==> config.mk <==
export PLATFORM = ihp-sg13g2
export DESIGN_NAME = timer_ctrl
export DESIGN_NICKNAME = d
export VERILOG_FILES = /design/src/rtl/timer_ctrl.sv
export SDC_FILE = /design/constraint.sdc
export NUM_CORES = 1
export LEC_CHECK = 0
export BUFFER_PORTS_ARGS = -buffer_cell sg13g2_buf_1
export CAP_MARGIN = 20
export CELL_PAD_IN_SITES_DETAIL_PLACEMENT = 2
export CELL_PAD_IN_SITES_GLOBAL_PLACEMENT = 2
export CORE_ASPECT_RATIO = 1.25
export CORE_MARGIN = 30
export CORE_UTILIZATION = 24
export CTS_BUF_LIST = sg13g2_buf_2 sg13g2_buf_4 sg13g2_buf_8
export DETAILED_ROUTE_END_ITERATION = 6
export PLACE_DENSITY = 0.83
export SETUP_SLACK_MARGIN = 0.2
export SKIP_LAST_GASP = 1
export SLEW_MARGIN = 25
export SYNTH_ARGS = -nofsm -noshare
export SYNTH_HDL_FRONTEND = slang
export SYNTH_SLANG_ARGS = --single-unit
==> constraint.sdc <==
create_clock -name clk -period 1.6 [get_ports clk]
set_input_delay 0.32 -clock clk [delete_from_list [all_inputs] [get_ports clk]]
set_output_delay 0.32 -clock clk [all_outputs]
set_load 0.1 [all_outputs]
==> src/rtl/timer_ctrl.sv <==
//------------------------------------------------------------------------------
// timer_ctrl
// Sequencing and control for the 64-bit timer counter: IDLE/RUN/HALT FSM,
// power-of-2 prescaler producing cnt_en, rst_cnt clear strobe, compare-match
// detection with sticky status and interrupt output.
// Optional feature macro: TIMER_DEBUG_HALT_EN (debug HALT state, halt_ack).
// Revision: 1.0 - initial release
//------------------------------------------------------------------------------
`default_nettype none

module timer_ctrl #(
  parameter int CNT_W   = 64,
  parameter int DIV_W   = 4,
  parameter int MAX_DIV = 8
) (
  input  logic             clk,
  input  logic             rst_n,
  input  logic             timer_en,
  input  logic             div_en,
  input  logic [DIV_W-1:0] div_val,
  input  logic [CNT_W-1:0] cnt,
  input  logic [CNT_W-1:0] cmp,
  input  logic             int_en,
  input  logic             int_st_clr,
  input  logic             halt_req,
  output logic             cnt_en,
  output logic             rst_cnt,
  output logic             int_st,
  output logic             tim_int,
  output logic             halt_ack
);

  localparam int PS_W = 8;

  typedef enum logic [1:0] {
    IDLE = 2'd0,
`ifdef TIMER_DEBUG_HALT_EN
    HALT = 2'd2,
`endif
    RUN  = 2'd1
  } state_t;

  state_t            state, state_nxt;
  logic [PS_W-1:0]   int_cnt, int_cnt_nxt;
  logic              div_en_q;
  logic [DIV_W-1:0]  div_val_q;
  logic              chg_q;
  logic              rst_cnt_q;
  logic              int_st_q;

  // Prescaler settings are taken from registered copies so that cnt_en has
  // no combinational path from the register-file inputs.
  logic [DIV_W-1:0]  e_q;
  logic              bypass_q;
  logic [PS_W-1:0]   mask_q;
  logic              wrap;
  logic              cfg_chg;
  logic              active;
  logic              match;

  assign e_q      = (div_val_q > DIV_W'(MAX_DIV)) ? DIV_W'(MAX_DIV) : div_val_q;
  assign bypass_q = !div_en_q || (e_q == '0);
  assign mask_q   = PS_W'(((PS_W+1)'(1) << e_q) - (PS_W+1)'(1));
  assign wrap     = (int_cnt == mask_q);
  assign cfg_chg  = (div_en != div_en_q) || (div_val != div_val_q);
  assign active   = (state != IDLE);
  assign match    = (cnt == cmp);

  // Next-state logic; disabling the timer always wins over a halt request.
  always_comb begin
    state_nxt = state;
    case (state)
      IDLE: if (timer_en) state_nxt = RUN;
      RUN: begin
        if (!timer_en) state_nxt = IDLE;
`ifdef TIMER_DEBUG_HALT_EN
        else if (halt_req) state_nxt = HALT;
`endif
      end
`ifdef TIMER_DEBUG_HALT_EN
      HALT: begin
        if (!timer_en)     state_nxt = IDLE;
        else if (!halt_req) state_nxt = RUN;
      end
`endif
      default: state_nxt = IDLE;
    endcase
  end

  // Prescaler count: cleared on disable or settings change, wraps on terminal
  // count; the edge that enters HALT does not advance it, so HALT resumes
  // from the value seen in the last RUN cycle. A change while halted also
  // clears it so a stale count never exceeds the new period.
  always_comb begin
    int_cnt_nxt = int_cnt;
    if (state_nxt == IDLE) begin
      int_cnt_nxt = '0;
    end else if (active && cfg_chg) begin
      int_cnt_nxt = '0;
    end else if ((state == RUN) && !bypass_q) begin
      if (wrap)                    int_cnt_nxt = '0;
      else if (state_nxt == RUN)   int_cnt_nxt = int_cnt + PS_W'(1);
    end
  end

  // State, prescaler and status registers.
  always_ff @(posedge clk or negedge rst_n) begin
    if (!rst_n) begin
      state     <= IDLE;
      int_cnt   <= '0;
      div_en_q  <= 1'b0;
      div_val_q <= '0;
      chg_q     <= 1'b0;
      rst_cnt_q <= 1'b0;
      int_st_q  <= 1'b0;
    end else begin
      state     <= state_nxt;
      int_cnt   <= int_cnt_nxt;
      div_en_q  <= div_en;
      div_val_q <= div_val;
      chg_q     <= (state == RUN) && cfg_chg;
      rst_cnt_q <= active && !timer_en;
      int_st_q  <= match | (int_st_q & ~int_st_clr);
    end
  end

  assign cnt_en  = (state == RUN) && !chg_q && (bypass_q || wrap);
  assign rst_cnt = rst_cnt_q;
  assign int_st  = int_st_q;
  assign tim_int = int_st_q & int_en;

`ifdef TIMER_DEBUG_HALT_EN
  assign halt_ack = (state == HALT);
`else
  logic unused_halt_req;
  assign unused_halt_req = halt_req;
  assign halt_ack = 1'b0;
`endif

endmodule

`default_nettype wire

### Word-level counts from Yosys, hierarchy flattened

Cells that the tools add are included.

| operators by class | value |
|---|---|
| bitwise gates (word level) | 4 |
| magnitude comparators | 1 |
| reductions and logical operators | 20 |
| muxes and demuxes | 9 |
| eq/ne operators | 6 |
| shift-type cells | 1 |
| $add $sub $neg | 2 |

Operators with widths:

| kind | number |
|---|---|
| 64-bit == test | 1 |
| 8-bit two-way mux | 5 |
| 8-bit by 1-bit adder with 8-bit output, second input constant | 1 |
| 8-bit == test | 1 |
| 1-bit by 4-bit << shifter with 8-bit output, first input constant | 1 |
| 8-bit by 2-bit subtractor with 8-bit output, second input constant | 1 |
| 1-bit logical AND | 6 |
| 2-bit by 1-bit == test with 1-bit output, second input constant | 2 |
| 4-bit greater-than comparator, second input constant | 1 |
| 1-bit zero test | 4 |
| 2-bit zero test | 2 |
| 4-bit zero test | 1 |
| 2-bit two-way mux | 2 |
| 4-bit two-way mux | 1 |
| 4-bit inequality test | 1 |
| 2-bit one-hot mux with 2 select lines | 1 |
| 4-bit nonzero test | 1 |
| 1-bit logical OR | 3 |
| 3-bit nonzero test | 1 |
| 1-bit bitwise AND | 2 |
| 2-bit AND reduction | 1 |
| 2-bit nonzero test | 1 |
| 1-bit inequality test | 1 |
| 1-bit inverter | 1 |
| 1-bit OR | 1 |

| storage, ports and cells | value |
|---|---|
| flip-flop bits (word level) | 18 |
| output and inout bits | 5 |
| logic and storage cells | 50 |
| input bits | 139 |

### Logic depth before layout (Yosys ltp)

Gate-level depths: netlist (run 1).

| logic depth | value |
|---|---|
| word-level depth | 9 |
| gate-level depth with buffers | 7 |
| depth with buffers taken out | 5 |

### Worst setup path after synthesis (run 1)

No wires, ideal clock.

| timing path | value |
|---|---|
| path type | reg2out |
| start | register div_val_q[1] |
| end | output port cnt_en |
| slack | -111 ps |
| buffers on the path | 1 |
| stages on the path, launching flop included | 7 |
| arrival time | 1391 ps |
| required time | 1280 ps |
| cells stage by stage | dfrbpq_1 > buf_8 > nand2_1 > a21o_1 > a221oi_1 > nand4_1 > a21oi_1 |

| between the ends | value |
|---|---|
| word-level cells in the longest chain between the ends | 7 |
| elaborated cells between the ends (all ways) | 9 |
| those cells by class | add/sub: 1; order compare: 1; eq/ne: 1; shift: 1; mux: 1; reduce/logical: 4 |

Ends and longest elaborated chain:

| item | line | text |
|---|---|---|
| from (decl) | 46 | `logic [DIV_W-1:0] div_val_q;` |
| from (signal assigned) | 120 | `div_val_q <= div_val;` |
| 4-bit greater-than comparator | 61 | `assign e_q = (div_val_q > DIV_W'(MAX_DIV)) ? DIV_W'(MAX_DIV) : div_val_q;` |
| 4-bit two-way mux (*) | 61 |  |
| 1-bit by 4-bit << shifter with 8-bit output | 63 | `assign mask_q = PS_W'(((PS_W+1)'(1) << e_q) - (PS_W+1)'(1));` |
| 8-bit by 2-bit subtractor with 8-bit output | 63 |  |
| 8-bit == test | 64 | `assign wrap = (int_cnt == mask_q);` |
| 1-bit logical OR (*) | 127 | `assign cnt_en = (state == RUN) && !chg_q && (bypass_q \|\| wrap);` |
| 1-bit logical AND (*) | 127 |  |
| to (decl) | 26 | `output logic cnt_en,` |

Mark *: on every way between the ends. The rest lies on a longest branch, timed or not.

### Final worst setup path (run 1)

Ends and elaborated chain as after synthesis.

==> results of run 1 <==
-- per-stage QoR --
step	instances	hold slack, ns
2_1_floorplan	207	0.307
3_3_place_gp	346	0.314
3_5_place_dp	346	0.327
4_1_cts	360	0.227
5_1_grt	362	0.215
6_report	362	0.230
-- flip-flops by register name, summed over array words and instances (netlist names) --
register	flops
int_cnt	8
div_val_q	4
chg_q	1
div_en_q	1
int_st	1
rst_cnt	1
state	1
-- power by group --
group / switching (µW) / internal, µW
Sequential: 8.54 / 581
Clock: 110 / 120
Combinational: 118 / 130
-- worst max-delay path, cell delays in order, from the launching register on --
cell,delay (ns)
sg13g2_dfrbpq_2,0.24
sg13g2_buf_2,0.11
sg13g2_nand2b_1,0.07
sg13g2_a221oi_1,0.11
sg13g2_a221oi_1,0.16
sg13g2_nand4_1,0.17
sg13g2_a21oi_2,0.10
sg13g2_buf_8,0.12
-- repair_timing --
item	CTS	global route
setup buffers	6	2
resized for setup	6	4
cloned	0	0
pin swaps	0	1
setup endpoints to repair	1	8
-- worst paths after layout --
kind	start	endpoint	slack (ns)	cells after the start
min in group asynchronous	rst_n	int_cnt[0]	0.32	1
max in group asynchronous	rst_n	int_cnt[5]	0.96	2
worst min-delay path	div_en	div_en_q	0.23	1
worst max-delay path	div_val_q[1]	cnt_en	0.02	7
worst min register to register	int_st	int_st	0.32	2
worst max register to register	div_val_q[1]	int_cnt[1]	0.08	11
-- routing by layer --
metal / share of wire (%) / vias up
Metal1: - / 1060
Metal3: 49 / 16
Metal5: 0 / -
Metal4: 0.49 / 0
Metal2: 51 / 841
-- cell families after synthesis --
kind of cell | Yosys count | synth area share, %
simple gates | 81 | 26.8
other cells | 1 | 0.236
xor+xnor | 65 | 30.7
compound gates | 29 | 10.6
flops | 17 | 27.1
buf+inv | 14 | 4.55
-- cell type report --
cell class / instances / share of cell area (%)
inverter: 6 / 0.770
multi-input combinational: 175 / 49.8
clock buffer: 5 / 1.71
timing repair buffer: 155 / 27.3
clock inverter: 3 / 0.385
sequential: 17 / 19.8
tie: 1 / 0.171
-- cell usage in the layout (no fill, tap or decap), types with 7 or more instances in the layout --
| cell | n |
|---|---|
| sg13g2_a221oi_1 | 10 |
| sg13g2_buf_1 | 152 |
| sg13g2_dfrbpq_1 | 12 |
| sg13g2_inv_1 | 9 |
| sg13g2_nand2b_1 | 14 |
| sg13g2_nand3_1 | 7 |
| sg13g2_nand4_1 | 20 |
| sg13g2_nor4_1 | 7 |
| sg13g2_o21ai_1 | 15 |
| sg13g2_xnor2_1 | 56 |
| sg13g2_xor2_1 | 9 |
-- synthesized netlist by cell type (3+ instances only) --
library cell,instances,area [µm²]
sg13g2_xor2_1,9,131
sg13g2_nor4_1,8,87.1
sg13g2_nand2_1,7,50.8
sg13g2_or3_1,3,38.1
sg13g2_nand3_1,7,63.5
sg13g2_inv_1,6,32.7
sg13g2_nand2b_1,14,127
sg13g2_and2_1,4,36.3
sg13g2_nor2_1,6,43.5
sg13g2_buf_8,3,70.8
sg13g2_or3_2,5,72.6
sg13g2_xnor2_1,56,813
sg13g2_buf_1,5,36.3
sg13g2_dfrbpq_1,17,833
sg13g2_nand4_1,20,218
sg13g2_o21ai_1,15,136
sg13g2_a221oi_1,10,145
==> metrics.md, run 1 <==
| Metric | Value |
|---|---|
| Tapcells inserted | 0 |
| Flip-flop and latch count after synthesis | 17 |
| Hold-fix buffers at CTS | 0 |
| Number of slew-limit violations in the final report | 0 |
| Fmax achieved | 633 MHz |
| P_leak | 0.522 µW |
| IR Drop Worst-Case VDD | 4.98 mV |
| Grt Metal4 use | 0% |
| Global-route wire length before repair | 17900 µm |
| Count of buffers from port buffering | 141 |
| Max-cap viol count | 0 |
| First-iteration detailed-routing DRC count | 63 |
| Critical Path End Type | output pin |
| Area of the die | between 30000 and 40000 µm² |
| Time the final worst path needs with I/O delays and setup | 1.58 ns |
| Number of different library cells in the post-synthesis netlist | 25 |
| Post-synthesis cell area | 3070 µm² |
| Routed length on Metal2 | 6330 µm |
| TritonCTS buffer count | 5 |
| Overall die height | between 150 and 200 µm |
| Initial antenna violation count | 0 |
| Number of warning messages in the yosys log | 1 |
| Clock tree root driver cell | sg13g2_buf_4 |
| Placed cell areas | 4060 µm² |
| Max-fanout violation count | 0 |
| Transition time at the pin with the least slew margin | roughly 0.43 ns |
| Final clock skew | 0.00527 ns |
| Req. time, crit path | 1.28 ns |
| Outcome | finished, final reports clean |
| Number of instances in the synthesized netlist | 207 |
| Share of layout cells above drive strength 1 | 6.35% |
| Net count of the mapped netlist | 346 |
| GR Overflow Total | 0 |
| Final WL | ~13000 µm |
| Worst Setup Slack post-DPL | roughly 0.17 ns |
| Largest net degree at the start of global routing | 9 |
| Final count of hold timing violations | 0 |
| Net total in the final layout | 500 |
| Final Power | 1070 µW |
| Skew-Pair Late Insertion Delay | 0.19 ns |
| Ports placed on the boundary | between 100 and 150 |
| Global router's overall resource usage | 5.66% |
| Metal2 usage | 13.4% |
| Clock tree from TritonCTS | done |
| Remaining design rule violation count | 0 |
| Number of failing setup endpoints in the final timing report | 0 |
| Power density over the cells | 252 nW/µm² |
| Total number of H-tree levels | 2 |
| Layout Area Growth over Synthesis | 38.2% |
| Number of global-route vias before repair | 2187 |
| Initial core utilization | 24.4% |
| Setup repair after global routing missed its margin | yes |
| Combined flip-flop and latch cell area | between 800 and 900 µm² |
| Die X-Extent | 161 µm |
| Via-to-Cell Ratio | 5.30 |
| Final worst path period share | just under 100% |
| Metal4 wirelength from detailed routing | slightly above 60 µm |
| Metal3 Usage GRT | 9.69% |
| Hold Crit Class | in -> reg |
| Post-layout utilization of the core | approximately a third |
| Prevailing post-synth register cell | sg13g2_dfrbpq_1 |
| Routability congestion estimate | 0.626 |
| Worst setup margin | 0.0203 ns |
| Max Fanout on Critical Path | 8 |
| Metal3 wirelength from detailed routing | 6120 µm |
| Post-detailed-route wirelength per cell | 34.6 µm |
| Synthesized area divided by synthesized cell count | 14.8 µm² |
| Worst slew margin relative to its limit | 83.0% |
| Busiest grt layer | Metal2 |
| Buffer depth of the longest clock path | 2 |
| Sequential share of the synthesized area | 27.1% |
| N_diodes | 0 |
| Row count | 33 |
| Multi-input logic area | 2110 µm² |
| Sum Neg Setup Slack | 0 ns |
| Routed vias | 1917 |
| Clock sink count | 17 |
| Post-route ant nets | 0 |
| Fillers | 939 |
| WS Path Type | reg -> out |
| Startpoint Class | register |
| HPWL after detailed placement | about 11000 µm |
| Final instance area | 4240 µm² |
| Area of the core | 12600 µm² |
| Arr. time, crit path | roughly 1.3 ns |
| CTS clk-pin slew, worst paths | 0.04 ns |
| Number of optimization iterations in the first detailed-route pass | 4 |
Power figures use the tool's default switching activity.
==> run 2: changes to the inputs <==
Settings changed: CORE_ASPECT_RATIO 1.25 to unset.
==> run 2 against run 1 <==
Net effect: the flow now finishes with violations (negative setup slack); via count up 1.7%; total power up 0.30%; clock skew down 0.0031 ns; critical endpoint is now int_cnt[2]; wire length up 4.4%; critical path depth up 5; sequential power about the same.
==> metrics.md, run 2 (synthesis gave the netlist of run 1 again) <==
| Metric | Value |
|---|---|
| Outcome | finished, violations left |
| Failing checks | negative setup slack |
| Number of optimization iterations in the first detailed-route pass | 4 |
| Post-route ant nets | 0 |
| Total number of H-tree levels | 2 |
| Net total in the final layout | 510 |
| Most common library cell in the layout ignoring fill and taps | sg13g2_buf_1 |
| Fillers | ~930 |
| Routability congestion estimate | around 0.66 |
| Final clock skew | 0.00222 ns |
| Beginning of the critical path | div_val_q[0] |
| Sw Pwr | 238 µW |
| Internal power component | about 830 µW |
| Layout Area Growth over Synthesis | 39.7% |
| Number of global-route vias before repair | 2216 |
| First-iteration detailed-routing DRC count | 124 |
| Final WL | 13100 µm |
| Max-fanout violation count | 0 |
| Req. time, crit path | 1.65 ns |
| TritonCTS buffer count | 5 |
| Top library cells by usage in the layout, fill and taps aside | 161 x sg13g2_buf_1, 56 x sg13g2_xnor2_1, 20 x sg13g2_nand4_1 |
| Max Fanout on Critical Path | 7 |
| Global-route wire length before repair | 18700 µm |
| Reg power frac | 55.0% |
| Post-layout utilization of the core | 34.7% |
| Routed vias | 1949 |
| Time the final worst path needs with I/O delays and setup | 1.65 ns |
| Remaining design rule violation count | 0 |
| Initial core utilization | between 20% and 30% |
| HPWL after detailed placement | 11800 µm |
| Clock tree from TritonCTS | done |
| Final Hold Slack | 0.233 ns |
| Largest net degree at the start of global routing | 9 |
| Row count | 29 |
| Number of failing setup endpoints in the final timing report | 8 |
| Clock sink count | 17 |
| Ports placed on the boundary | 144 |
| Final worst path period share | 103% |
| Startpoint Class | register |
| Number of slew-limit violations in the final report | 0 |
| Worst Setup Slack post-DPL | 0.0387 ns |
| Via-to-Cell Ratio | 5.24 |
| Critical Path End Type | register |
| Worst slew margin relative to its limit | 82.4% |
| Global router's overall resource usage | about 5.8% |
| Tapcells inserted | 0 |
| Arr. time, crit path | ~1.7 ns |
| Most flop-heavy register | int_cnt |
| Worst Hold Launch | div_val[0] |
| WS Path Type | reg -> reg |
| Worst setup margin | -0.0504 ns |
| Multi-input logic area | 2100 µm² |
| Share of layout cells above drive strength 1 | under 10% |
| Hold-fix buffers at CTS | 0 |
| IR Drop Worst-Case VDD | around 3.3 mV |
| Part of the power in combinational logic | 23.6% |
| Post-detailed-route wirelength per cell | approximately 35 µm |
| Critical R2R Launch | div_val_q[0] |
| Clock tree root driver cell | sg13g2_buf_4 |
| Final count of hold timing violations | 0 |
| Max reg flops | 8 |
| Initial antenna violation count | 0 |
| Area of the core | 12400 µm² |
| Fmax achieved | about 610 MHz |
| Setup repair after global routing missed its margin | yes |
| Hold Crit Class | in -> reg |
| Combined flip-flop and latch cell area | 840 µm² |
| Clock power frac | between 20% and 30% |
| GR Overflow Total | 0 |
| CTS clk-pin slew, worst paths | 0.04 ns |
| Power density over the cells | 250 nW/µm² |
| Transition time at the pin with the least slew margin | 0.441 ns |
| Die X-Extent | 173 µm |
| Skew-Pair Late Insertion Delay | 0.18 ns |
| N_diodes | 0 |
| Count of buffers from port buffering | 141 |
| Area of the die | 30000 µm² |
| Switching part of the total | 22.2% |
| P_leak | 0.504 µW |
| Registers with the most flip-flops | int_cnt x8, div_val_q x4 |
| Buffer depth of the longest clock path | 2 |
| Max-cap viol count | 0 |
| Overall die height | around 170 µm |
## run 2: changes by cell type in the layout (fill, tap and decap cells not counted), sizes merged
| cell | previous run | this run |
|---|---|---|
| buf | 160 | 170 |
## run 2: what timing repair did
action / 4_1_cts / 5_1_grt
gates resized for setup: 6 / 0
hold endpoints to repair: 0 / 0
pin swaps: 4 / 5
setup buffers: 15 / 3
endpoints found under the setup margin: 4 / 8
## run 2: worst paths after layout
path | endpoint | slack (ns) | cells past startpoint
worst min-delay path | div_val_q[0] | 0.23 | 1
max in group asynchronous | int_cnt[5] | 0.96 | 2
min in group asynchronous | div_val_q[0] | 0.33 | 1
worst max register to register | int_cnt[2] | -0.05 | 12
worst max-delay path | int_cnt[2] | -0.05 | 12
worst min register to register | int_st | 0.31 | 2
## run 2: power by group through the flow
stage / Combinational (µW) / Clock [µW] / Sequential (µW)
CTS: 251 / 237 / 589
floorplan: 128 / 0 / 593
detailed placement: 243 / 0 / 593
global route: 279 / 258 / 589
finish: 253 / 229 / 589
global placement: 233 / 0 / 593
## run 2: critical path, stage by stage (launching register included)
cell and delay [ns]:
sg13g2_dfrbpq_2 0.22, sg13g2_buf_1 0.09, sg13g2_nand2_2 0.05, sg13g2_a21o_1 0.12, sg13g2_a221oi_1 0.20, sg13g2_buf_1 0.12, sg13g2_buf_1 0.08, sg13g2_buf_1 0.08
sg13g2_buf_1 0.06, sg13g2_buf_1 0.06, sg13g2_buf_1 0.07, sg13g2_and4_2 0.26, sg13g2_a221oi_1 0.11
## run 2: routing by layer
layer	global-route usage [%]	wire [µm]	vias up
Metal3	9.16	5760	15
Metal5	0	0	-
Metal4	0	126	0
Metal1	-	-	1082
Metal2	14.6	7180	852
## run 2: cell type report
type / count / share of cell area, %
inverter: 6 / 0.761
timing repair buffer: 165 / 28.4
multi-input combinational: 175 / 49.0
sequential: 17 / 19.6
clock inverter: 3 / 0.381
clock buffer: 5 / 1.69
tie: 1 / 0.169
## run 2: through the flow
| step | total power (µW) | std cells | cell area (µm²) | setup TNS (ns) |
|---|---|---|---|---|
| floorplan | 720 | 207 | 3080 | 0 |
| global placement | 825 | 346 | 4060 | 0 |
| detailed placement | 837 | 346 | 4060 | 0 |
| CTS | 1080 | 369 | 4270 | -0.0277 |
| global route | 1130 | 372 | 4290 | -1.12 |
| finish | 1070 | 372 | 4290 | -0.302 |
==> run 3: changes to the inputs <==
Clock period 1.6 ns to 1.85 ns, I/O delays scaled along.
==> run 3 against run 2 <==
Net effect: the flow now finishes without violations; via count increased by 0.26%; wire length decreased by 0.56%; global-route usage decreased by 0.15 points; sequential power decreased by 14%; clock power decreased by 14%; final area decreased by 0.34%; sequential share of layout area increased by 0.11 points; hold slack improved by 0.048 ns; clock skew increased by 0.0019 ns; setup slack improved by 0.20 ns; sequential cell count unchanged.
==> metrics.md, run 3 (synthesis gave the netlist of run 1 again) <==
| Metric | Value |
|---|---|
| Fmax achieved | 587 MHz |
| Total number of H-tree levels | 2 |
| Critical R2R Launch | div_val_q[1] |
| Registers with the most flip-flops | int_cnt x8, div_val_q x4 |
| Critical path's top delay family | buffers and inverters |
| Most flop-heavy register | int_cnt |
| Hold-fix buffers at CTS | 0 |
| Row count | 29 |
| Startpoint Class | register |
| WS Path Type | reg -> reg |
| Final count of hold timing violations | 0 |
| First-iteration detailed-routing DRC count | 65 |
| Via-to-Cell Ratio | 5.31 |
| Remaining design rule violation count | 0 |
| Setup repair after global routing missed its margin | yes |
| Global router's overall resource usage | 5.65% |
| Initial antenna violation count | 0 |
| Post-detailed-route wirelength per cell | roughly 35 µm |
| Share of layout cells above drive strength 1 | between 6 and 7% |
| Time the final worst path needs with I/O delays and setup | 1.70 ns |
| Buffer depth of the longest clock path | 2 |
| Req. time, crit path | 1.90 ns |
| Clock tree root driver cell | sg13g2_buf_4 |
| Busiest grt layer | Metal2 |
| Beginning of the critical path | div_val_q[1] |
| HPWL after detailed placement | 11700 µm |
| Delay of the slowest cell on the worst path | about 0.22 ns |
| CTS clk-pin slew, worst paths | 0.04 ns |
| Max reg flops | 8 |
| CP max-delay cell | sg13g2_and4_2 |
| Die X-Extent | between 150 and 200 µm |
| Ports placed on the boundary | 144 |
| Outcome | finished, final reports clean |
| Worst setup margin | 0.146 ns |
| Sum Neg Setup Slack | 0 ns |
| Routed vias | 1954 |
| Number of optimization iterations in the first detailed-route pass | 4 |
| Worst R2R End | int_cnt[2] |
| Cell type with the highest occurrence count on the critical path | sg13g2_buf_1 |
| Routability congestion estimate | roughly 0.65 |
| Final worst path period share | approximately 90% |
| Transition time at the pin with the least slew margin | 0.441 ns |
| Tapcells inserted | 0 |
| Clock tree from TritonCTS | done |
| Number of slew-limit violations in the final report | 0 |
| Final clock skew | 0.00411 ns |
| Sum of buffers and inverters on the critical path | 9 |
| Metal2 usage | 13.2% |
| Worst slew margin relative to its limit | 82.4% |
| Count of buffers from port buffering | 141 |
| N_diodes | 0 |
| Critical path endpoint | int_cnt[2] |
| Max Fanout on Critical Path | 7 |
| Max-fanout violation count | 0 |
| Power density over the cells | 217 nW/µm² |
| Critical path cell sequence | buf_8 > o21ai_1 > nand3_1 > o21ai_1 > buf_1 > buf_1 > buf_1 > buf_2 > buf_1 > buf_1 > buf_1 > buf_1 > and4_2 > a221oi_1 |
| Net total in the final layout | 506 |
| Register-to-Register Path Depth | 14 |
| Worst Setup Slack post-DPL | around 0.29 ns |
| Levels on crit path | 14 |
| GR Overflow Total | 0 |
| Area of the die | between 20000 and 30000 µm² |
| Grt Metal4 use | 0% |
| Final WL | approximately 13000 µm |
| Max-cap viol count | 0 |
| Post-route ant nets | 0 |
| Metal3 Usage GRT | 9.73% |
| Top library cells by usage in the layout, fill and taps aside | 156 x sg13g2_buf_1, 56 x sg13g2_xnor2_1, 20 x sg13g2_nand4_1 |
| Initial core utilization | 24.8% |
| Overall die height | 173 µm |
| Global-route wire length before repair | approximately 18000 µm |
| P_leak | roughly 0.51 µW |
| Layout Area Growth over Synthesis | 39.2% |
| Arr. time, crit path | ~1.8 ns |
| Number of failing setup endpoints in the final timing report | 0 |
| Number of global-route vias before repair | 2336 |
| Critical Path End Type | register |
| Skew-Pair Late Insertion Delay | between 0.15 and 0.2 ns |
| Clock sink count | 17 |
| Hold Crit Class | in -> reg |
| Largest net degree at the start of global routing | 9 |
| Register-to-register setup slack | 0.15 ns |
| Area of the core | roughly 12000 µm² |
| IR Drop Worst-Case VDD | 3.68 mV |
| TritonCTS buffer count | 5 |
| Most common library cell in the layout ignoring fill and taps | sg13g2_buf_1 |
## run 3: routing by layer
metal / vias up / share of wire (%) / wire length (µm)
Metal2: 874 / 52 / 6820
Metal1: 1071 / - / -
Metal3: 9 / 47 / 6110
Metal4: 0 / 0.58 / 76
Metal5: - / 0 / 0
## run 3: cell type report
| cell class | instances | area, µm² |
|---|---|---|
| Fill cell | 921 | 8090 |
| Clock inverter | 3 | 16.3 |
| Clock buffer | 5 | 72.6 |
| Inverter | 6 | 32.7 |
| Timing Repair Buffer | 161 | 1210 |
| Sequential cell | 17 | 842 |
| Multi-Input combinational cell | 175 | 2100 |
| Tie cell | 1 | 7.26 |
## run 3: worst min-delay path by stage
| stage | startpoint | end | slack (ns) | depth (start not counted) |
|---|---|---|---|---|
| 2_1_floorplan | int_cnt[7] | int_cnt[7] | 0.31 | 2 |
| 3_3_place_gp | int_st | int_st | 0.30 | 2 |
| 3_5_place_dp | int_st | int_st | 0.29 | 2 |
| 4_1_cts | div_val[3] | div_val_q[3] | 0.28 | 1 |
| 5_1_grt | div_en | div_en_q | 0.27 | 1 |
| 6_report | div_val[3] | div_val_q[3] | 0.28 | 1 |
## run 3: report_power, final
group	internal, µW	switching (µW)	total [µW]
logic	116	107	223
registers	502	6.97	509
clock network	104	91.9	196
## run 3: what timing repair did
item,CTS,global route
setup buffers,10,4
resized for setup,9,2
pin swaps,5,7
endpoints found under the setup margin,1,8
## run 3: metrics by stage
step / util, % / instance area [µm²] / power (µW) / cells / hold slack, ns
after global placement: 32.7 / 4040 / 713 / 346 / 0.300
after CTS: 34.3 / 4240 / 928 / 364 / 0.280
final: 34.6 / 4280 / 928 / 368 / 0.281
after detailed placement: 32.7 / 4040 / 723 / 346 / 0.294
after floorplan: - / 3080 / 623 / 207 / 0.307
after global routing: 34.6 / 4280 / 968 / 368 / 0.270
